$ cat config.mk
export PLATFORM = ihp-sg13g2
export DESIGN_NAME = menu_nav
export DESIGN_NICKNAME = d
export VERILOG_FILES = /design/src/rtl/menu_nav.sv
export SDC_FILE = /design/constraint.sdc
export NUM_CORES = 1
export LEC_CHECK = 0
export ABC_AREA = 1
export ABC_CLOCK_PERIOD_IN_PS = 1190
export BUFFER_PORTS_ARGS = -buffer_cell sg13g2_buf_4
export CAP_MARGIN = 10
export CORE_MARGIN = 22
export CORE_UTILIZATION = 25
export CTS_BUF_LIST = sg13g2_buf_8
export DETAILED_ROUTE_END_ITERATION = 6
export GPL_TIMING_DRIVEN = 0
export PLACE_DENSITY_LB_ADDON = 0.12
export SKIP_CTS_REPAIR_TIMING = 1
export SLEW_MARGIN = 5
export SYNTH_ARGS = -nofsm -noshare
export SYNTH_HDL_FRONTEND = slang
export SYNTH_SLANG_ARGS = --single-unit
export TNS_END_PERCENT = 10
$ cat constraint.sdc
create_clock -name slow_clock -period 1.19 [get_ports slow_clock]
set_input_delay 0.1785 -clock slow_clock [delete_from_list [all_inputs] [get_ports slow_clock]]
set_output_delay 0.1785 -clock slow_clock [all_outputs]
set_load 0.02 [all_outputs]
$ cat src/rtl/menu_nav.sv
// rtl/menu_nav.sv - parametrised on-screen menu controller with wrap cursor, auto-repeat and confirm flash
module menu_nav #(
  parameter int          N_ITEMS     = 4,
  parameter int          X0          = 50,
  parameter int          Y0          = 50,
  parameter int          WIDTH       = 200,
  parameter int          ROW_H       = 20,
  parameter int          PAD_Y       = 14,
  parameter int          REPEAT_DLY  = 8,
  parameter int          REPEAT_RATE = 3,
  parameter int          FLASH_TICKS = 4,
  parameter logic [11:0] BG_COLOR    = 12'h7CF,
  parameter logic [11:0] HL_COLOR    = 12'hA00,
  localparam int         IDX_W       = (N_ITEMS <= 2) ? 1 : $clog2(N_ITEMS)
) (
  input  logic               slow_clock,
  input  logic               reset,
  input  logic               btn_menu,
  input  logic               btn_up,
  input  logic               btn_down,
  input  logic               btn_select,
  input  logic [11:0]        VGA_HORZ_COORD,
  input  logic [11:0]        VGA_VERT_COORD,
  input  logic [N_ITEMS-1:0] text_pix,
  output logic               menu_open,
  output logic [IDX_W-1:0]   cursor,
  output logic [IDX_W-1:0]   sel_index,
  output logic               sel_valid,
  output logic               menu_bg,
  output logic [3:0]         red,
  output logic [3:0]         green,
  output logic [3:0]         blue
);

  localparam logic [1:0] ST_CLOSED = 2'd0;
  localparam logic [1:0] ST_OPEN   = 2'd1;
  localparam logic [1:0] ST_FLASH  = 2'd2;

  localparam int HOLD_W  = (REPEAT_DLY <= 2) ? 1 : $clog2(REPEAT_DLY);
  localparam int FLASH_W = (FLASH_TICKS <= 2) ? 1 : $clog2(FLASH_TICKS);
  localparam int BOX_H   = 2 * PAD_Y + N_ITEMS * ROW_H;

  localparam logic [HOLD_W-1:0]  HOLD_TOP    = HOLD_W'(REPEAT_DLY - 1);
  localparam logic [HOLD_W-1:0]  HOLD_RELOAD = HOLD_W'(REPEAT_DLY - REPEAT_RATE);
  localparam logic [HOLD_W-1:0]  HOLD_ONE    = HOLD_W'(1);
  localparam logic [FLASH_W-1:0] FLASH_INIT  = FLASH_W'(FLASH_TICKS - 1);
  localparam logic [FLASH_W-1:0] FLASH_ONE   = FLASH_W'(1);
  localparam logic [IDX_W-1:0]   LAST_ROW    = IDX_W'(N_ITEMS - 1);
  localparam logic [IDX_W-1:0]   IDX_ONE     = IDX_W'(1);
  localparam logic [N_ITEMS-1:0] ROW_ONE     = N_ITEMS'(1);

  // 13-bit compare domain so box edges near 4095 cannot overflow
  localparam logic [12:0] X_LO = 13'(X0);
  localparam logic [12:0] X_HI = 13'(X0 + WIDTH);
  localparam logic [12:0] Y_LO = 13'(Y0);
  localparam logic [12:0] Y_HI = 13'(Y0 + BOX_H);

  logic [1:0]         state;
  logic [HOLD_W-1:0]  hold_cnt;
  logic [FLASH_W-1:0] flash_cnt;
  logic               menu_q, up_q, down_q, select_q;

  logic rise_menu, rise_up, rise_down, rise_select;
  logic one_held, held_rise;
  logic [IDX_W-1:0] cursor_up, cursor_dn, cursor_step;

  assign rise_menu   = btn_menu & ~menu_q;
  assign rise_up     = btn_up & ~up_q;
  assign rise_down   = btn_down & ~down_q;
  assign rise_select = btn_select & ~select_q;

  // Exactly one direction held drives navigation; the rise belongs to that button
  assign one_held    = btn_up ^ btn_down;
  assign held_rise   = btn_up ? rise_up : rise_down;

  // Wrap modulo the row count, not the index width
  assign cursor_up   = (cursor == '0) ? LAST_ROW : cursor - IDX_ONE;
  assign cursor_dn   = (cursor == LAST_ROW) ? '0 : cursor + IDX_ONE;
  assign cursor_step = btn_up ? cursor_up : cursor_dn;

  // Button history for edge detection; resets high so a button held through reset never fires
  always_ff @(posedge slow_clock or posedge reset) begin
    if (reset) begin
      menu_q   <= 1'b1;
      up_q     <= 1'b1;
      down_q   <= 1'b1;
      select_q <= 1'b1;
    end else begin
      menu_q   <= btn_menu;
      up_q     <= btn_up;
      down_q   <= btn_down;
      select_q <= btn_select;
    end
  end

  // Menu state machine, cursor navigation with hold-to-repeat, confirm flash
  always_ff @(posedge slow_clock or posedge reset) begin
    if (reset) begin
      state     <= ST_CLOSED;
      cursor    <= '0;
      sel_index <= '0;
      sel_valid <= 1'b0;
      hold_cnt  <= '0;
      flash_cnt <= '0;
    end else begin
      sel_valid <= 1'b0;
      case (state)
        ST_CLOSED: begin
          hold_cnt <= '0;
          if (rise_menu) begin
            state  <= ST_OPEN;
            cursor <= sel_index;
          end
        end
        ST_OPEN: begin
          if (rise_menu) begin
            state    <= ST_CLOSED;
            hold_cnt <= '0;
          end else if (rise_select) begin
            state     <= ST_FLASH;
            flash_cnt <= FLASH_INIT;
            hold_cnt  <= '0;
          end else if (one_held) begin
            if (held_rise) begin
              cursor   <= cursor_step;
              hold_cnt <= '0;
            end else if (hold_cnt == HOLD_TOP) begin
              cursor   <= cursor_step;
              hold_cnt <= HOLD_RELOAD;
            end else begin
              hold_cnt <= hold_cnt + HOLD_ONE;
            end
          end else begin
            hold_cnt <= '0;
          end
        end
        ST_FLASH: begin
          hold_cnt <= '0;
          if (flash_cnt == '0) begin
            sel_index <= cursor;
            sel_valid <= 1'b1;
            state     <= ST_CLOSED;
          end else begin
            flash_cnt <= flash_cnt - FLASH_ONE;
          end
        end
        default: begin
          state    <= ST_CLOSED;
          hold_cnt <= '0;
        end
      endcase
    end
  end

  assign menu_open = (state == ST_OPEN) || (state == ST_FLASH);

  logic [12:0]        h, v;
  logic               in_box;
  logic [N_ITEMS-1:0] row_hit;
  logic [N_ITEMS-1:0] cursor_mask;
  logic               cur_row, cur_text, other_text, bar_lit;
  logic [11:0]        pix;

  assign h       = {1'b0, VGA_HORZ_COORD};
  assign v       = {1'b0, VGA_VERT_COORD};
  assign in_box  = (h > X_LO) && (h < X_HI) && (v > Y_LO) && (v < Y_HI);
  assign menu_bg = in_box && menu_open;

  // Vertical band of each row, clipped to the box
  always_comb begin
    row_hit = '0;
    for (int r = 0; r < N_ITEMS; r++) begin
      row_hit[r] = in_box && (v >= 13'(Y0 + PAD_Y + r * ROW_H))
                          && (v <  13'(Y0 + PAD_Y + (r + 1) * ROW_H));
    end
  end

  assign cursor_mask = ROW_ONE << cursor;
  assign cur_row     = |(row_hit & cursor_mask);
  assign cur_text    = |(row_hit & cursor_mask & text_pix);
  assign other_text  = |(row_hit & ~cursor_mask & text_pix);
  // Bar blinks on even flash counts; text inverts to black over the lit bar
  assign bar_lit     = (state == ST_FLASH) && !flash_cnt[0];

  // Pixel colour priority: closed, cursor text, other text, flash bar, box fill
  always_comb begin
    pix = 12'h000;
    if (!menu_open) begin
      pix = 12'h000;
    end else if (cur_text) begin
      pix = bar_lit ? 12'h000 : HL_COLOR;
    end else if (other_text) begin
      pix = 12'h000;
    end else if (cur_row && bar_lit) begin
      pix = HL_COLOR;
    end else if (in_box) begin
      pix = BG_COLOR;
    end
  end

  assign {red, green, blue} = pix;

endmodule

Yosys cells after proc, flatten, opt, wreduce, memory -nomap -nowiden
Cells that the tools add are included.

cells by class
  add/subtract/negate cells = 4
  $lt $le $gt $ge = 12
  equality and inequality tests = 13
  shift operators = 1
  multiplexer cells = 34
  bitwise logic cells = 14
  reductions and logical operators = 28

operators with widths
  cell                   number
  $mux W12               5
  $ge A12 B7 Y1 const B  4
  $lt A12 B7 Y1 const B  3
  $lt A12 B8 Y1 const B  3
  $mux W2                16
  $gt A12 B6 Y1 const B  2
  $mux W3                6
  $and A4 B4 Y4          4
  $logic_and A1 B1 Y1    14
  $ne A2 B2 Y1 const B   7
  $reduce_or A4 Y1       3
  $mux W11               1
  $pmux W2 S2            2
  $logic_not A2 Y1       3
  $ne A3 B3 Y1 const B   2
  $pmux W2 S3            1
  $reduce_and A6 Y1      1
  $and A1 B1 Y1          4
  $eq A2 B2 Y1 const B   2
  $not A1 Y1             4
  $not A4 Y4             1
  $reduce_and A4 Y1      1
  $reduce_bool A2 Y1     2
  $shl A1 B2 Y4 const A  1
  other kinds (11)       14

storage, ports and cells
  bits in registers = 16
  input bits = 34
  output and inout bits = 19
  word-level logic and storage cells = 116

Depth between registers and ports, before layout
Gate-level depths: netlist of run 1.

  depth after elaboration = 13
  mapped depth = 14
  gate-level depth less buffers = 14

Least setup slack after synthesis of run 1
Ideal clock, no wire load.

  path kind = in2out
  from = in VGA_VERT_COORD[9]
  to = out blue[1]
  arrival time = 1285 ps
  data required time = 1012 ps
  slack = -273 ps
  stages on the path = 10
  buffers on the path = 1
  cells stage by stage = nor2_2 > nand2_2 > nor2_2 > nand2b_2 > nor2_2 > nand2_2 > nor4_1 > nand2_1 > nor2_1 > buf_1

on the way
  longest elaborated chain between the ends = 12

ends and longest elaborated chain
  element                           line      source
  from (decl)                       23        input logic [11:0] VGA_VERT_COORD,
  $gt A12 B6 Y1                     166       assign in_box = (h > X_LO) && (h < X_HI) && (v > Y_LO) && (v < Y_HI);
  $logic_and A1 B1 Y1 (2 in a row)  166
  $logic_and A1 B1 Y1               173       row_hit[r] = in_box && (v >= 13'(Y0 + PAD_Y + r * ROW_H))
  $logic_and A1 B1 Y1               174       && (v < 13'(Y0 + PAD_Y + (r + 1) * ROW_H));
  $and A4 B4 Y4                     179, 180
  $reduce_or A4 Y1                  179       assign cur_row = |(row_hit & cursor_mask);
  $logic_and A1 B1 Y1               194       end else if (cur_row && bar_lit) begin
  $mux W12                          194
  $mux W12                          192       end else if (other_text) begin
  $mux W12 *                        190       end else if (cur_text) begin
  $mux W12 *                        188       if (!menu_open) begin
  to (decl)                         32        output logic [3:0] blue

Every way passes the cells marked *; elsewhere a longest branch is shown, timed or not.

Worst setup path in the final report of run 1
  from = in VGA_VERT_COORD[10]
  to = out blue[2]

Same word-level chain as after synthesis.

==> impl_metrics.ini, run 1 <==
[run_status]
status = complete, but fails checks
violations = setup timing

[sta]
fin_crit_ns = 1.495
rsz0062_at_grt = yes
maxSlewViolCount = 0
drv_fanout = 0
post-route-period-util_pct = 125.7
clock.fmax_mhz = 668.7
maxSlewHeadroom_pct = 90.42
finClkSkew_ns = 0.0004309
setup_tns_ns = -2.830
setup_slack_ns = -0.3054
finalSetupViolCount = 10
hold_violations = 0
worst_slew_pin_slew_ns = 0.2402

[setup_path]
cp_top_family = simple AND/OR/NAND/NOR gates
slowest_delay_ns = 0.17
crit_cells = 12
worst-endpoint-arrival_ns = 1.32
endpoint = blue[2]
rrSetupSlack_ns = 0.16
crit_fanout = 8
r2r-start = state[0]
r2r-end = cursor[1]
path_common_cell = nor2_2
r2r_cells = 10
crit_path_start_kind = input pin
critPathKind = in -> out
crit_chain = buf_4, nor2_2, nand2_2, nor2_2, nand2b_2, nor2_2, nand2_2, nor4_2, nand2_2, nor2_2, buf_2, buf_8
slowest_stage = nor4_2
end_kind = output pin
startpoint = VGA_VERT_COORD[10]
cp_num_buf_inv = 3
cp.required_ns = 1.01

[clock_network]
clk_path_buf_depth = 2
cts.sinks = 16
cts_max_level = 2
path_clk_slew_ns = 0.02
cts_tree = done
clk_latency_ns = 0.14
cts_root_buf = buf_8
cts_buffers = 5

[detailed_routing]
vias = 1453
drtIter0Drc = 58
drtPass1Iterations = 4
wl_per_cell_um = 19.36
wl_mm = 5.730
vias_per_cell = 4.909
ant_nets = 0
drc = 0

[logic_synthesis]
yosys_register_bits = 16
avgSynthCellArea_um2 = 10.57
synth.distinct_cells = 22
ys_warn_count = 1
seq_area_frac_synth_pct = 32.10
synth_ff_type = dfrbpq_1
synthCells = 231
syn_area_um2 = 2442

[power_and_ir_drop]
power.leakage_uw = 0.3780
ir_drop_v = 0.007225
p_per_area_nw_per_um2 = 571.2

[layout]
area_delta_synth_final_pct = 45.10
finalInstanceArea_um2 = 3544
final_common_cell = nor2_1
fin_nets = 332
drive_above_1_share_pct = 32.09
multiInputGateArea_um2 = 1457
seq_area_um2 = 783.8
mostFrequentLayoutCells = 47 x nor2_1, 44 x nand2_1, 42 x buf_4
fillers = 635
antenna_cells = 0

[floorplan]
die-area_um2 = 20400
die_h_um = 142.8
io_pins = 53
core_um2 = 9299
rows = 25
start_util_pct = 26.26
die_width_um = 142.8
tap_cells = 0

[placement]
port-buffer-count = 50
dp_hpwl_mm = 4.853
post_dp_cell_area_um2 = 3217
place.gp.congestion = 0.5072

[grt]
grt_pass1_vias = 1517
grt.overflow.total = 0
grt_pass1_wl_mm = 9.000
grt_antenna_before_repair = 0
grt_max_degree = 9
grt_util_all_layers_pct = 4.002

[job]
drv_cap = 0

[worst_hold_path]
hold_path.class = in -> reg
[registers in the layout (all words and copies together), names as in the netlist]
register,cells
select_q,1
menu_q,1
sel_index,2
sel_valid,1
state,2
hold_cnt,3
flash_cnt,2
down_q,1
cursor,2
up_q,1
[final cells by class]
| type | instances | area share (%) |
|---|---|---|
| tie | 2 | 0.4096 |
| buffer | 9 | 2.202 |
| clock buffer | 5 | 3.328 |
| multi-input combinational | 167 | 41.12 |
| timing repair buffer | 59 | 24.99 |
| sequential | 16 | 22.12 |
| inverter | 38 | 5.837 |
[how the worst min path moves through the flow]
stage                 from     endpoint  depth (start not counted)
5_1_grt           btn_menu       menu_q                          2
6_report          btn_menu       menu_q                          2
3_3_place_gp   hold_cnt[2]  hold_cnt[2]                          2
4_1_cts           btn_menu       menu_q                          2
3_5_place_dp   hold_cnt[2]  hold_cnt[2]                          2
2_1_floorplan     btn_menu       menu_q                          1
[metrics by stage]
step	util [%]	worst slack, ns	cells	hold WS [ns]	total power (uW)
3_3_place_gp	34.44	-0.3148	282	0.2802	1567
4_1_cts	35.86	-0.3257	289	0.1592	2034
3_5_place_dp	34.60	-0.3205	284	0.2827	1568
6_report	38.11	-0.3054	296	0.1640	2024
2_1_floorplan	-	-0.09552	232	0.2293	1301
5_1_grt	38.11	-0.4041	296	0.1691	2152
[layer usage]
metal	GRT usage (%)	part of all wire, %	wire length [um]
Metal2	8.944	50	2861
Metal3	7.239	49	2835
Metal4	0	0.58	33
Metal5	0	0	0
[synthesized netlist by cell type (4+ instances only)]
cell type	number	area share, %
nand2b_1	4	1.5
nor2_2	8	3.6
nand2_1	52	15
a21oi_1	8	3.0
o21ai_1	8	3.0
dfrbpq_1	16	32
nand2_2	4	1.8
nor3_1	6	2.2
nand3_1	12	4.5
nor2_1	52	15
inv_1	38	8.5
buf_1	9	2.7
[power breakdown]
| group | internal [uW] | total (uW) | switching [uW] |
|---|---|---|---|
| combinational | 261 | 589 | 328 |
| sequential | 906 | 980 | 74.1 |
| clock | 308 | 455 | 146 |
| total | 1480 | 2020 | 548 |
[cell families after synthesis]
family	Yosys count	synth area share, %
compound gates	19	7.427
xor+xnor	1	0.5944
buf+inv	47	11.14
flops	16	32.10
other cells	1	0.2972
simple gates	147	48.44
Note: power is estimated with default switching activity, not from simulation.
==> run 2: changes to the inputs <==
--- a/config.mk
+++ b/config.mk
@@ -10,7 +10,7 @@
 export BUFFER_PORTS_ARGS = -buffer_cell sg13g2_buf_4
 export CAP_MARGIN = 10
 export CORE_MARGIN = 22
-export CORE_UTILIZATION = 25
+export CORE_UTILIZATION = 31
 export CTS_BUF_LIST = sg13g2_buf_8
 export DETAILED_ROUTE_END_ITERATION = 6
 export GPL_TIMING_DRIVEN = 0
==> impl_metrics.ini, run 2 (synthesis gave the netlist of run 1 again) <==
[layout]
mostFrequentLayoutCells = 45 x nand2_1, 45 x nor2_1, 41 x buf_4
antenna_cells = 0
seq_area_um2 = 783.8
regMostFlops = hold_cnt
largest_register_ffs = 3
fin_nets = 331
multiInputGateArea_um2 = 1453
drive_above_1_share_pct = 32.88
finalInstanceArea_um2 = 3582
instances_no_fill = 295
fillers = 499
area_delta_synth_final_pct = 46.66

[setup_path]
r2r_cells = 10
critPathKind = in -> out
r2r-end = cursor[1]
cp.required_ns = 1.01
crit_path_start_kind = input pin
rrSetupSlack_ns = 0.13
crit_fanout = 8
worst-endpoint-arrival_ns = 1.34
r2r-start = state[0]
end_kind = output pin

[placement]
dp_hpwl_mm = 4.696
place.gp.congestion = 0.5545
pre_cts_ws_ns = -0.3253
post_dp_cell_area_um2 = 3217
place_inst = 284
port-buffer-count = 50

[power_and_ir_drop]
ir_drop_v = 0.008040
p_per_area_nw_per_um2 = 561.7
power.leakage_uw = 0.2792

[clock_network]
cts_root_buf = buf_8
cts_max_level = 2
cts_tree = done
path_clk_slew_ns = 0.02
cts.sinks = 16
clk_latency_ns = 0.14
clk_path_buf_depth = 2
cts_buffers = 5

[grt]
grt_antenna_before_repair = 0
grt_util_all_layers_pct = 4.295
grt_max_degree = 9
grt.overflow.total = 0
grt_pass1_wl_mm = 8.431
grt_pass1_vias = 1448

[detailed_routing]
wl_per_cell_um = 18.88
vias = 1463
vias_per_cell = 4.959
drtPass1Iterations = 4
ant_nets = 0
drc = 0
drtIter0Drc = 43
wl_mm = 5.569

[sta]
maxSlewViolCount = 0
rsz0062_at_grt = yes
fin_crit_ns = 1.514
worst_slew_pin_slew_ns = 0.2344
finalSetupViolCount = 10
setup_slack_ns = -0.3235
finClkSkew_ns = 0.002299
maxSlewHeadroom_pct = 90.65
setup_tns_ns = -3.020
fin_hold_ws_ns = 0.1657
drv_fanout = 0
hold_violations = 0
clock.fmax_mhz = 660.7
post-route-period-util_pct = 127.2

[floorplan]
tap_cells = 0
core_um2 = 7679
io_pins = 53
die-area_um2 = 17630
die_width_um = 132.8
die_h_um = 132.8
rows = 23
start_util_pct = 31.81

[job]
drv_cap = 0

[worst_hold_path]
min_to = menu_q
hold_start = btn_menu
hold_depth = 2
hold_path.class = in -> reg

[run_status]
violations = setup timing
status = complete, but fails checks
## run 2: final cells by class
cell class | instances | share of cell area, %
buffer | 9 | 2.178
clock buffer | 5 | 3.293
inverter | 38 | 5.775
multi-input combinational | 167 | 40.58
sequential | 16 | 21.88
tie | 2 | 0.4053
timing repair buffer | 58 | 25.89
## run 2: report_power, final
group	internal (uW)	total, uW	switching (uW)
clock	308	448	139
combinational	265	588	322
sequential	906	977	70.3
## run 2: metal layers
| metal | track usage, % | vias to the layer above | part of all wire [%] | routed length, um |
|---|---|---|---|---|
| Metal1 | - | 836 | - | - |
| Metal2 | 9.800 | 625 | 51 | 2859 |
| Metal3 | 7.601 | 2 | 49 | 2705 |
| Metal4 | 0 | 0 | 0.090 | 5 |
| Metal5 | 0 | - | 0 | 0 |
## run 2: how the worst max path moves through the flow
stage	startpoint	end	slack, ns
2_1_floorplan	VGA_VERT_COORD[10]	blue[1]	-0.1
3_3_place_gp	VGA_VERT_COORD[6]	blue[2]	-0.30
3_5_place_dp	VGA_VERT_COORD[9]	green[3]	-0.33
4_1_cts	VGA_VERT_COORD[9]	green[3]	-0.32
5_1_grt	VGA_VERT_COORD[11]	blue[1]	-0.46
6_report	VGA_VERT_COORD[11]	blue[1]	-0.32
## run 2: per-stage QoR
stage	util [%]	total power [uW]
floorplan	-	1301
global placement	41.71	1555
detailed placement	41.90	1560
CTS	43.43	2016
global route	46.64	2123
finish	46.64	2012
## run 2: worst max-delay path, stage by stage
cell and delay [ns]:
buf_16 0.06, nor2_2 0.07, nand2_2 0.08, nor2_2 0.07, nand2b_2 0.05, nor2_2 0.09
nand2_2 0.11, nor4_2 0.18, nand2_2 0.10, nor2_2 0.15, buf_2 0.13, buf_8 0.07
==> run 3: changes to the inputs <==
--- a/config.mk
+++ b/config.mk
@@ -10,7 +10,7 @@
 export BUFFER_PORTS_ARGS = -buffer_cell sg13g2_buf_4
 export CAP_MARGIN = 10
 export CORE_MARGIN = 22
-export CORE_UTILIZATION = 31
+export CORE_UTILIZATION = 39
 export CTS_BUF_LIST = sg13g2_buf_8
 export DETAILED_ROUTE_END_ITERATION = 6
 export GPL_TIMING_DRIVEN = 0
==> impl_metrics.ini, run 3 (synthesis gave the netlist of run 1 again) <==
[detailed_routing]
vias_per_cell = 5.021
drt-metal2-wl_mm = 2.690
dr.max_layer_used = Metal4
wl_per_cell_um = 18.66
drtPass1Iterations = 4
dr_wl_metal4_um = 63
dr_wl_metal3_mm = 2.694
ant_nets = 0
drc = 0
wl_mm = 5.448
drtIter0Drc = 49
vias = 1466

[placement]
place.gp.congestion = 0.5435
post_dp_cell_area_um2 = 3217
port-buffer-count = 50
dp_hpwl_mm = 4.631

[sta]
drv_fanout = 0
post-route-period-util_pct = 128.3
worst_slew_pin_slew_ns = 0.2144
hold_violations = 0
clock.fmax_mhz = 654.8
finalSetupViolCount = 10
maxSlewViolCount = 0
fin_crit_ns = 1.527
setup_tns_ns = -3.053
maxSlewHeadroom_pct = 91.45
finClkSkew_ns = 0.001011
setup_slack_ns = -0.3372
rsz0062_at_grt = yes

[clock_network]
cts_root_buf = buf_8
clk_latency_ns = 0.14
cts.sinks = 16
cts_tree = done
cts_max_level = 2
path_clk_slew_ns = 0.02
clk_path_buf_depth = 2
cts_buffers = 5

[setup_path]
startpoint = VGA_VERT_COORD[11]
cp.required_ns = 1.01
crit_fanout = 8
r2r-start = state[0]
crit_path_start_kind = input pin
critPathKind = in -> out
worst-endpoint-arrival_ns = 1.35
end_kind = output pin

[grt]
grt_antenna_before_repair = 0
grt_pass1_vias = 1578
grt_util_all_layers_pct = 5.164
grt_pass1_wl_mm = 9.007
grt_max_degree = 9
grt.overflow.total = 0

[floorplan]
io_pins = 53
die_h_um = 123.1
die-area_um2 = 15160
rows = 20
core_um2 = 5951
tap_cells = 0
start_util_pct = 41.04
die_width_um = 123.1

[job]
drv_cap = 0

[layout]
mostFrequentLayoutCells = 49 x nand2_1, 48 x nor2_1, 42 x buf_4
finalInstanceArea_um2 = 3485
final_common_cell = nand2_1
regMostFlops = hold_cnt
area_delta_synth_final_pct = 42.72
seq_area_um2 = 783.8
antenna_cells = 0
drive_above_1_share_pct = 30.14
multiInputGateArea_um2 = 1428
largest_register_ffs = 3
fin_nets = 328
fillers = 371

[run_status]
status = complete, but fails checks
violations = setup timing

[power_and_ir_drop]
ir_drop_v = 0.004837
power.leakage_uw = 0.1726
p_per_area_nw_per_um2 = 576.5

[worst_hold_path]
hold_start = btn_menu
hold_path.class = in -> reg
-- run 3: power breakdown --
| part | switching (uW) | internal [uW] | total (uW) |
|---|---|---|---|
| clock network | 144 | 308 | 452 |
| logic | 318 | 259 | 577 |
| registers | 73.9 | 906 | 980 |
-- run 3: per-layer routing --
| layer | vias up | track usage (%) |
|---|---|---|
| Metal4 | 0 | 0 |
| Metal2 | 624 | 11.97 |
| Metal1 | 830 | - |
| Metal3 | 12 | 9.015 |
| Metal5 | - | 0 |
-- run 3: metrics by stage --
step	cells	util [%]	hold slack [ns]	total power, uW	worst slack (ns)
floorplan	232	-	0.2293	1301	-0.09552
global placement	282	53.81	0.2774	1552	-0.2956
detailed placement	284	54.05	0.2849	1560	-0.3418
CTS	289	56.04	0.1574	2017	-0.3443
global route	292	58.57	0.1577	2127	-0.4409
finish	292	58.57	0.1613	2010	-0.3372
-- run 3: path summary, 6_finish.rpt --
kind	endpoint	slack, ns	cells past startpoint
min	menu_q	0.16	2
max	green[2]	-0.34	12
min reg2reg	hold_cnt[0]	0.29	1
max reg2reg	cursor[1]	0.12	10
max in group asynchronous	flash_cnt[0]	0.39	4
min in group asynchronous	sel_valid	0.28	2
-- run 3: critical path, cell delays in order --
cell and delay, ns:
buf_16 0.06, nor2_2 0.07, nand2_2 0.10, nor2_2 0.08, nand2b_2 0.05, nor2_2 0.09, nand2_2 0.12, nor4_2 0.17
nand2_2 0.09, nor2_2 0.14, buf_2 0.13, buf_8 0.08
-- run 3: cell type report --
cell class              instances  share of cell area (%)
multi-input cells             167                   40.97
repair buffers                 55                   24.57
flip-flops and latches         16                   22.49
inverters                      38                   5.934
clock buffers                   5                   3.384
plain buffers                   9                   2.238
tie cells                       2                  0.4165
